## src/rtl/collision_scan_ctrl.sv

```systemverilog
// Frame-driven collision scanner: checks the player square against each obstacle
// slot, one per clock, through a single shared overlap comparator, and runs the game-over FSM.
module collision_scan_ctrl #(
    parameter int SQUARE_SIZE = 30,
    parameter int N_OBJ       = 16
) (
    input  logic                  clk,
    input  logic                  reset,
    input  logic                  refresh_tick,
    input  logic [40*N_OBJ+19:0]  position,
    input  logic [N_OBJ-1:0]      active_mask,
    input  logic                  restart,
    output logic                  status,
    output logic                  game_over,
    output logic [N_OBJ-1:0]      hit_mask,
    output logic                  scan_busy,
    output logic                  scan_done,
    output logic                  overrun,
    output logic [1:0]            dbg_state
);

    typedef enum logic [1:0] {
        IDLE = 2'd0,
        SCAN = 2'd1,
        DONE = 2'd2,
        OVER = 2'd3
    } state_t;

    state_t             r_state;
    state_t             w_next;
    logic               w_start;
    logic [3:0]         r_index;
    logic [9:0]         r_ox [N_OBJ];
    logic [9:0]         r_oy [N_OBJ];
    logic [9:0]         r_px;
    logic [9:0]         r_py;
    logic [N_OBJ-1:0]   r_active;
    logic [N_OBJ-1:0]   r_work;
    logic [N_OBJ*20-1:0] w_unused_pos;

    genvar g;
    generate
        for (g = 0; g < N_OBJ; g++) begin : g_unused
            assign w_unused_pos[20*g +: 20] = position[40*g+20 +: 20];
        end
    endgenerate

    // Edges are formed in 11 bits so squares near x/y = 1023 do not wrap.
    logic [10:0] w_px_l, w_px_r, w_py_t, w_py_b;
    logic [10:0] w_ox_l, w_ox_r, w_oy_t, w_oy_b;
    logic        w_x_ov, w_y_ov, w_hit;

    assign w_px_l = {1'b0, r_px};
    assign w_py_t = {1'b0, r_py};
    assign w_ox_l = {1'b0, r_ox[r_index]};
    assign w_oy_t = {1'b0, r_oy[r_index]};
    assign w_px_r = w_px_l + 11'(SQUARE_SIZE - 1);
    assign w_py_b = w_py_t + 11'(SQUARE_SIZE - 1);
    assign w_ox_r = w_ox_l + 11'(SQUARE_SIZE - 1);
    assign w_oy_b = w_oy_t + 11'(SQUARE_SIZE - 1);
    assign w_x_ov = (w_px_l <= w_ox_r) && (w_ox_l <= w_px_r);
    assign w_y_ov = (w_py_t <= w_oy_b) && (w_oy_t <= w_py_b);
    assign w_hit  = w_x_ov && w_y_ov && r_active[r_index];

    always_comb begin
        w_next  = r_state;
        w_start = 1'b0;
        case (r_state)
            IDLE: begin
                if (refresh_tick) begin
                    w_next  = SCAN;
                    w_start = 1'b1;
                end
            end
            SCAN: begin
                if (r_index == 4'(N_OBJ - 1)) w_next = DONE;
            end
            DONE: begin
                w_next = (r_work != '0) ? OVER : IDLE;
            end
            OVER: begin
                w_next = OVER;
            end
            default: w_next = IDLE;
        endcase
        if (restart) begin
            w_next  = IDLE;
            w_start = 1'b0;
        end
    end

    always_ff @(posedge clk or negedge reset) begin
        if (!reset) r_state <= IDLE;
        else        r_state <= w_next;
    end

    always_ff @(posedge clk or negedge reset) begin
        if (!reset) begin
            r_index   <= '0;
            r_work    <= '0;
            r_active  <= '0;
            r_px      <= '0;
            r_py      <= '0;
            hit_mask  <= '0;
            status    <= 1'b1;
            game_over <= 1'b0;
            overrun   <= 1'b0;
            for (int i = 0; i < N_OBJ; i++) begin
                r_ox[i] <= '0;
                r_oy[i] <= '0;
            end
        end else if (restart) begin
            r_index   <= '0;
            hit_mask  <= '0;
            status    <= 1'b1;
            game_over <= 1'b0;
            overrun   <= 1'b0;
        end else begin
            if (refresh_tick && (r_state == SCAN || r_state == DONE)) overrun <= 1'b1;
            if (w_start) begin
                // Snapshot keeps the scan consistent if the bus moves mid-frame.
                r_index  <= '0;
                r_work   <= '0;
                r_active <= active_mask;
                r_px     <= position[40*N_OBJ +: 10];
                r_py     <= position[40*N_OBJ+10 +: 10];
                for (int i = 0; i < N_OBJ; i++) begin
                    r_ox[i] <= position[40*i +: 10];
                    r_oy[i] <= position[40*i+10 +: 10];
                end
            end
            if (r_state == SCAN) begin
                r_work[r_index] <= w_hit;
                r_index         <= r_index + 4'd1;
            end
            if (r_state == DONE) begin
                hit_mask <= r_work;
                if (r_work != '0) begin
                    status    <= 1'b0;
                    game_over <= 1'b1;
                end
            end
        end
    end

    assign scan_busy = (r_state == SCAN);
    assign scan_done = (r_state == DONE);
    assign dbg_state = r_state;

endmodule

```

## config.mk

```make
export PLATFORM = ihp-sg13g2
export DESIGN_NAME = collision_scan_ctrl
export DESIGN_NICKNAME = d
export VERILOG_FILES = /design/src/rtl/collision_scan_ctrl.sv
export SDC_FILE = /design/constraint.sdc
export NUM_CORES = 1
export LEC_CHECK = 0
export BUFFER_PORTS_ARGS = -buffer_cell sg13g2_buf_2
export CAP_MARGIN = 20
export CORE_MARGIN = 17
export CORE_UTILIZATION = 31
export CTS_BUF_LIST = sg13g2_buf_2 sg13g2_buf_4 sg13g2_buf_8
export DETAILED_ROUTE_END_ITERATION = 16
export HOLD_SLACK_MARGIN = 0.08
export MAX_ROUTING_LAYER = Metal4
export PLACE_DENSITY = 0.61
export SLEW_MARGIN = 30
export SYNTH_ARGS = -nofsm -noshare
export SYNTH_HDL_FRONTEND = slang
export SYNTH_SLANG_ARGS = --single-unit
export TNS_END_PERCENT = 30
```

## constraint.sdc

```tcl
create_clock -name clk -period 2.7 [get_ports clk]
set_input_delay 0.135 -clock clk [delete_from_list [all_inputs] [get_ports clk]]
set_output_delay 0.135 -clock clk [all_outputs]
set_load 0.05 [all_outputs]
```

Word level (Yosys, flattened, before mapping). Index checks and enable logic that the tools add are counted.

Flip-flop bits (word level): 397. Output and inout port bits: 23.

Muxes and demuxes: 35. $add $sub $neg: 5. $lt $le $gt $ge: 7. Reductions and logical operators: 16. Bitwise gates (word level): 2. Equality and inequality tests: 6.

Operators by type and width (count): $bmux W10 S4 (2); $mux W16 (5); $add A10 B5 Y11 const B (4); $le A10 B11 Y1 (4); $mux W10 (4); $bwmux W16 (1); $reduce_bool A16 Y1 (1); $mux W1 (13); $mux W4 (3); $mux W2 (4); $pmux W2 S4 (1); $logic_and A1 B1 Y1 (6); $reduce_and A2 Y1 (3); $reduce_bool A2 Y1 (3); $ge A5 B5 Y1 const B (1); $lt A4 B5 Y1 const B (1); $not A4 Y5 (1); $add A4 B1 Y4 const B (1); $bmux W1 S4 (1); $demux W1 S4 (1); $eq A2 B2 Y1 const B (2); $eq A4 B4 Y1 const B (1); $ge A4 B1 Y1 const B (1); $ne A3 B2 Y1 const B (1); 6 further kinds (6).

Depth between registers and ports, before layout. Gate-level depths: netlist of the first run.

Word-level depth: 11. Mapped depth: 19.

Worst setup path before layout of the first run. Ideal clock, no wire load.

Path type: reg2reg. Start: reg r_index[0]. End: reg r_work[6]. Setup time: 129 ps. Cell stages (with the launch flop): 17. Arrival: 2135 ps. Required time: 2571 ps. Setup slack: 436 ps. Path buffers: 6. Cell sequence: dfrbpq_1 > buf_16 > buf_8 > buf_8 > buf_4 > mux4_1 > mux4_1 > inv_2 > a21oi_1 > a221oi_1 > o21ai_1 > or4_1 > a221oi_1 > buf_8 > buf_16 > nand4_1 > o21ai_1.

Longest elaborated chain between the ends: 11.

RTL lines: from (decl) (line 32) `logic [3:0] r_index;`; from (signal assigned) (line 134) `r_index <= r_index + 4'd1;`; $not A4 Y5 (not written as such) (line 55, 56); $bmux W10 S4, on equally long branches (line 55, 56); $mux W10, on equally long branches (2 in series) (line 55, 56); $add A10 B5 Y11, on equally long branches (line 59, 60); $le A10 B11 Y1, on equally long branches (line 61, 62); $logic_and A1 B1 Y1, on equally long branches (line 61, 62); $logic_and A1 B1 Y1 (2 in series) (line 63) `assign w_hit = w_x_ov && w_y_ov && r_active[r_index];`; $bwmux W16 (*) (line 133) `r_work[r_index] <= w_hit;`; $mux W16 (*) (line 132) `if (r_state == SCAN) begin`; to (signal, indexed assignment) (line 133); to (decl) (line 38) `logic [N_OBJ-1:0] r_work;`.

Every way passes the cells marked *; elsewhere a longest branch is shown, timed or not. The select of a mux whose other input is x is not followed. A chain may end at the register's enable or synchronous reset.

Worst setup path in the final report of the first run.
Start: reg r_index[0]. End: reg r_work[8].

The elaborated chain is that of the path after synthesis.

==> flow_summary_export.csv, run 1 <==
group,metric,value,unit
run_status,run_status,"finished clean",
timing,setup_tns,0,ns
layout,final_area,48200,um^2
power,p_total,15.9,mW
layout,fill_cells,6601,
power,peakVddDrop,0.00785,V
critical_path,r2r_slack,0.14,ns
route,firstDrtPassIters,4,
critical_path,required,2.89,ns
timing,slew_headroom,66.1,%
critical_path,crit_arrival,2.75,ns
critical_path,critical_path_peak_fanout,7,
clock_network,numCtsBuffers,61,
synthesis,syn_nets,2177,
synthesis,yosys_most_used_dff,"dfrbpq_1",
route,viasPerCell,6.36,
floorplanning,core,117000,um^2
power,p_sw,3.14,mW
placed_design,preCtsSetupSlack,-0.126,ns
synthesis,yosys_warnings,1,
route,wl_metal2,47600,um
synthesis,ys_seq_elements,397,
layout,layout.area.seq,19500,um^2
critical_path,crit_start,"r_index[0]",
placed_design,gp_congestion,0.744,
critical_path,crit_end,"r_work[8]",
synthesis,synth.most_common_cell,"dfrbpq_1",
floorplanning,die_area,142000,um^2
route,ant_nets,0,
timing,tightest_slew,0.851,ns
route,drt-total-wl,94900,um
grt,grt_pass1_wl,138000,um
power,p_int,12.8,mW
timing,setup_slack,0.138,ns
placed_design,dp.cells,2021,
synthesis,synth_top_area_share,53.2,%
clock_network,clk_pin_slew_worst_paths,0.04,ns
synthesis,ys_seq_area_share,53.2,%
layout,fin_nets,3125,
placed_design,numPortBuffers,382,
layout,syn_to_final_growth,31.9,%
timing,hold_violations,0,
critical_path,r2r_start,"r_index[0]",
synthesis,yosys-top-cells-area,"dfrbpq_1, mux2_1, mux4_1",
synthesis,synth_cell_types,41,
floorplanning,io_pins,703,
route,dr_wl_metal4,3240,um
synthesis,synth_commonest_cells,"dfrbpq_1, mux2_1, mux4_1, buf_1, o21ai_1",
timing,maxSlewViolCount,0,
floorplanning,tapCellCount,0,
synthesis,syn_inst,1497,
power,p_clk_share,21.3,%
placed_design,dp_hpwl,69800,um
layout,multiInputGateArea,14700,um^2
timing,drv_fanout,0,
grt,grt_pass1_vias,17025,
critical_path,endpoint_kind,"flop",
critical_path,r2r-end,"r_work[8]",
floorplanning,initial_utilization,31.4,%
grt,track_usage,11.8,%
route,wire_per_inst,38.7,um
timing,fmax,390,MHz
power,leakage,4730,nW
clock_network,clkSinkCount,397,
min_path,hp-class,"in2async",
power,swShare,19.8,%
clock_network,clk_latency,0.34,ns
route,drtIter0Drc,905,
clock_network,cts_tree,"built",
grt,antenna_found_initial,1,
clock_network,cts_max_level,3,
timing,holdWs,0.254,ns
route,num_vias,15614,
power,comb_power_share,18.8,%
power,p_seq_share,59.9,%
layout,final_layout_size_suffix_gt1_share,23.2,%
clock_network,cts_root_buf,"buf_8",
critical_path,critical_path_class,"reg2reg",
timing,finClkSkew,0.0150,ns
route,wl_metal3,44100,um
power,powerDensity,330,nW/um^2
timing,period_needed,2.56,ns
floorplanning,die_h,377,um
layout,final_util,41.4,%
synthesis,synth.avg_cell_area,24.4,um^2
floorplanning,fp.dieW,377,um
grt,grt_max_degree,9,
synthesis,synth_top_cell_by_area,"dfrbpq_1",
floorplanning,num_rows,90,
route,drc,0,
layout,fin_cells,2454,
critical_path,r2r_cells,14,
timing,finalSetupViolCount,0,
timing,rsz0062_at_grt,"false",
grt,gr-total-overflow,0,
critical_path,startpoint_type,"flop",
clock_network,cts_max_path_buffers,3,
timing,fin_crit_sh,94.9,%
run,drv_cap,0,
placed_design,placed_cell_area,40600,um^2
synthesis,syn_area,36600,um^2
## flip-flops by register name, indices dropped and copies added (netlist names), 2 cells and up
signal	count
r_ox	160
r_oy	160
hit_mask	16
r_active	16
r_work	16
r_px	10
r_py	10
r_index	4
dbg_state	2
## kinds of logic (layout without fill, tap and decap cells)
family | Yosys count | in the layout | synth area share, %
other | 0 | 1 | 0
AO/OA/AOI/OAI | 178 | 178 | 4.71
XOR/XNOR | 13 | 13 | 0.516
AND/OR/NAND/NOR | 268 | 268 | 6.84
flip-flops | 397 | 397 | 53.2
multiplexers | 454 | 454 | 28.1
buffers and inverters | 187 | 1143 | 6.62
## final cells by class
cell class	count	share of cell area (%)
clock buffer	67	3.28
antenna	1	0.0113
multi-input combinational	913	30.5
clock inverter	4	0.0866
sequential	397	40.3
inverter	36	0.437
timing repair buffer	1036	25.4
## critical path, cell delays in order (launching register included)
cell and delay [ns]:
dfrbpq_2 0.20, buf_8 0.09, buf_1 0.30, mux4_1 0.33, mux4_1 0.27, inv_2 0.07, a21oi_1 0.06, a221oi_1 0.20
o21ai_1 0.08, or4_1 0.20, a221oi_1 0.11, buf_4 0.17, buf_1 0.09, nand4_1 0.13, o21ai_1 0.12
## metal layers
metal,share of wire [%],track usage [%]
Metal5,0,-
Metal4,3.4,0.350
Metal3,46,14.2
Metal2,50,20.1
## worst min path at each step
stage	from	endpoint	cells after the start
final	reset	r_work[5]	2
after global routing	reset	r_work[5]	2
after CTS	reset	r_work[5]	2
after detailed placement	overrun	overrun	2
after global placement	game_over	game_over	2
after floorplan	reset	dbg_state[0]	0
## layout by cell type (no fill, tap or decap), drive strengths merged, types with 12 or more instances in the layout
master	Yosys	routed
nand3	15	15
mux2	352	352
nor2	35	35
dlygate4sd3	0	358
nand4	26	26
dfrbpq	397	397
nor4	22	22
o21ai	79	79
a21oi	70	70
or2	12	12
mux4	102	102
a22oi	12	12
buf	150	745
and2	16	16
inv	36	40
xnor2	12	12
nand2	67	67
nor3	32	32
## power by group through the flow
stage | logic, mW | clock network [mW] | registers [mW]
CTS | 2.98 | 3.40 | 9.53
detailed placement | 2.64 | 0 | 9.60
global route | 3.24 | 3.62 | 9.61
finish | 2.99 | 3.38 | 9.53
global placement | 2.59 | 0 | 9.57
floorplan | 1.93 | 0 | 9.42
## what timing repair did
action,CTS,global route
setup buffers,1,2
hold endpoints to repair,363,0
resized for setup,1,12
setup endpoints to repair,16,16
pin swaps,0,2
hold buffers,358,0
Power figures use the tool's default switching activity.
==> inputs of run 2 (changes only) <==
--- a/config.mk
+++ b/config.mk
@@ -13,7 +13,7 @@
 export DETAILED_ROUTE_END_ITERATION = 16
 export HOLD_SLACK_MARGIN = 0.08
 export MAX_ROUTING_LAYER = Metal4
-export PLACE_DENSITY = 0.61
+export PLACE_DENSITY_LB_ADDON = 0.15
 export SLEW_MARGIN = 30
 export SYNTH_ARGS = -nofsm -noshare
 export SYNTH_HDL_FRONTEND = slang
==> run 2 against run 1 <==
  * Global-route usage fell by 0.28 points
  * Power fell by 0.27%
  * Cell count fell by 0.49%
==> flow_summary_export.csv, run 2 (synthesis gave the netlist of run 1 again) <==
group,metric,value,unit
timing,slew_headroom,83.6,%
critical_path,critical_path.top_delay_family,"simple AND/OR/NAND/NOR gates",
min_path,hp-start,"overrun",
timing,period_needed,2.51,ns
critical_path,cpPeakStageDelay,0.28,ns
timing,finalSetupViolCount,0,
floorplanning,tapCellCount,0,
floorplanning,die_area,142000,um^2
layout,final_layout_size_suffix_gt1_share,22.4,%
timing,hold_violations,0,
layout,layout_common_cells,"buf_2, dfrbpq_1, dlygate4sd3_1, mux2_1, buf_1",
grt,antenna_found_initial,3,
floorplanning,fp.dieW,377,um
clock_network,numCtsBuffers,60,
power,p_seq_share,60.0,%
clock_network,clk_latency,0.33,ns
floorplanning,num_rows,90,
floorplanning,die_h,377,um
layout,final_area,48300,um^2
route,wl_metal3,46200,um
placed_design,preCtsSetupSlack,-0.0509,ns
min_path,min_to,"overrun",
power,comb_power_share,18.9,%
timing,maxSlewViolCount,0,
power,peakVddDrop,0.0189,V
layout,final_common_cell,"buf_2",
power,powerDensity,329,nW/um^2
critical_path,path_cells,"buf_16, buf_4, mux4_1, mux4_1, nand3_1, and4_1, and4_2, o21ai_1, nor4_2, a21oi_1, a221oi_1, buf_4, buf_8, o21ai_1",
layout,fin_cells,2442,
min_path,hp-class,"reg2reg",
clock_network,cts_tree,"built",
placed_design,numPortBuffers,382,
route,viasPerCell,6.13,
grt,grt_max_degree,9,
critical_path,critical_path_peak_fanout,8,
clock_network,cts_root_buf,"buf_8",
power,swShare,19.7,%
clock_network,clk_pin_slew_worst_paths,0.03,ns
route,dr_wl_metal4,878,um
power,leakage,4690,nW
route,num_vias,14974,
placed_design,dp.cells,1975,
route,ant_nets,0,
timing,fmax,399,MHz
run,drv_cap,0,
placed_design,dp_hpwl,70600,um
route,drtIter0Drc,687,
grt,grt_pass1_wl,135000,um
clock_network,clkSinkCount,397,
timing,setup_slack,0.191,ns
critical_path,endpoint_kind,"flop",
clock_network,cts_max_path_buffers,3,
power,p_clk_share,21.1,%
timing,finClkSkew,0.0168,ns
grt,track_usage,11.5,%
placed_design,placed_cell_area,40000,um^2
route,drt-total-wl,92200,um
timing,tightest_slew,0.411,ns
critical_path,startpoint_type,"flop",
critical_path,path_buf_inv,4,
layout,reg.largest.list,"r_ox x160, r_oy x160",
grt,gr-total-overflow,0,
critical_path,crit_arrival,2.72,ns
power,p_sw,3.13,mW
floorplanning,core,117000,um^2
timing,fin_crit_sh,92.9,%
layout,fin_nets,3113,
grt,grt_pass1_vias,17087,
critical_path,r2r-end,"r_work[11]",
route,firstDrtPassIters,5,
timing,holdWs,0.292,ns
placed_design,gp_congestion,0.718,
floorplanning,initial_utilization,31.4,%
power,p_int,12.7,mW
route,wl_metal2,45100,um
route,wire_per_inst,37.7,um
critical_path,cp_slowest_cell,"mux4_1",
critical_path,critical_path_class,"reg2reg",
min_path,min_path_cells,2,
route,drc,0,
critical_path,required,2.91,ns
floorplanning,io_pins,703,
timing,drv_fanout,0,
critical_path,r2r_slack,0.19,ns
layout,syn_to_final_growth,32.1,%
power,p_total,15.9,mW
clock_network,cts_max_level,3,
critical_path,r2r_start,"r_index[1]",
critical_path,r2r_cells,14,
run_status,run_status,"finished clean",
[run 2: changes by cell type in the layout (fill, tap and decap cells not counted), sizes merged]
cell	before	now
antennanp	1	2
buf	745	732
[run 2: metal layers]
layer / vias to the layer above / GRT usage, % / part of all wire [%]
Metal2: 7019 / 18.1 / 49
Metal3: 140 / 15.3 / 50
Metal4: 0 / 0.144 / 0.95
Metal1: 7815 / - / -
Metal5: - / - / 0
[run 2: timing repair]
item                                    4_1_cts  5_1_grt
endpoints found under the setup margin       12       16
hold buffers                                358        0
setup buffers                                 6       33
endpoints found under the hold margin       359        0
gates cloned                                  0        0
gates resized for setup                       3       51
pin swaps                                     6       24
[run 2: how the worst max path moves through the flow]
stage,endpoint,depth (start not counted),startpoint
after floorplan,r_work[6],16,r_index[0]
after global placement,r_work[6],15,r_index[0]
after detailed placement,r_work[6],15,r_index[0]
after CTS,r_work[6],16,r_index[0]
after global routing,r_work[3],15,r_index[1]
final,r_work[11],14,r_index[1]
[run 2: cell type report]
cell class	count	area, um^2
Timing Repair Buffer	1025	12300
Fill cell	6761	68300
Clock inverter	4	34.5
Antenna cell	2	10.9
Inverter	36	210
Multi-Input combinational cell	913	14700
Sequential cell	397	19500
Clock buffer	65	1530
[run 2: power groups by stage]
stage / Clock (mW) / Sequential [mW] / Combinational [mW]
after floorplan: 0 / 9.42 / 1.93
after global placement: 0 / 9.59 / 2.46
after detailed placement: 0 / 9.60 / 2.47
after CTS: 3.39 / 9.53 / 2.83
after global routing: 3.62 / 9.61 / 3.27
final: 3.34 / 9.52 / 3.00
[run 2: worst reg2reg max path, stage delays in order (launching register included)]
cell      delay, ns
dfrbpq_2       0.21
buf_16         0.09
buf_4          0.15
mux4_1         0.28
mux4_1         0.28
nand3_1        0.07
and4_1         0.16
and4_2         0.23
o21ai_1        0.12
nor4_2         0.11
a21oi_1        0.08
a221oi_1       0.25
buf_4          0.20
buf_8          0.10
o21ai_1        0.06
[run 2: stage by stage]
step	setup TNS (ns)	utilization [%]
CTS	0	40.8
global placement	-0.581	34.3
floorplan	0	-
detailed placement	-0.325	34.3
global route	-0.0193	41.4
finish	0	41.4
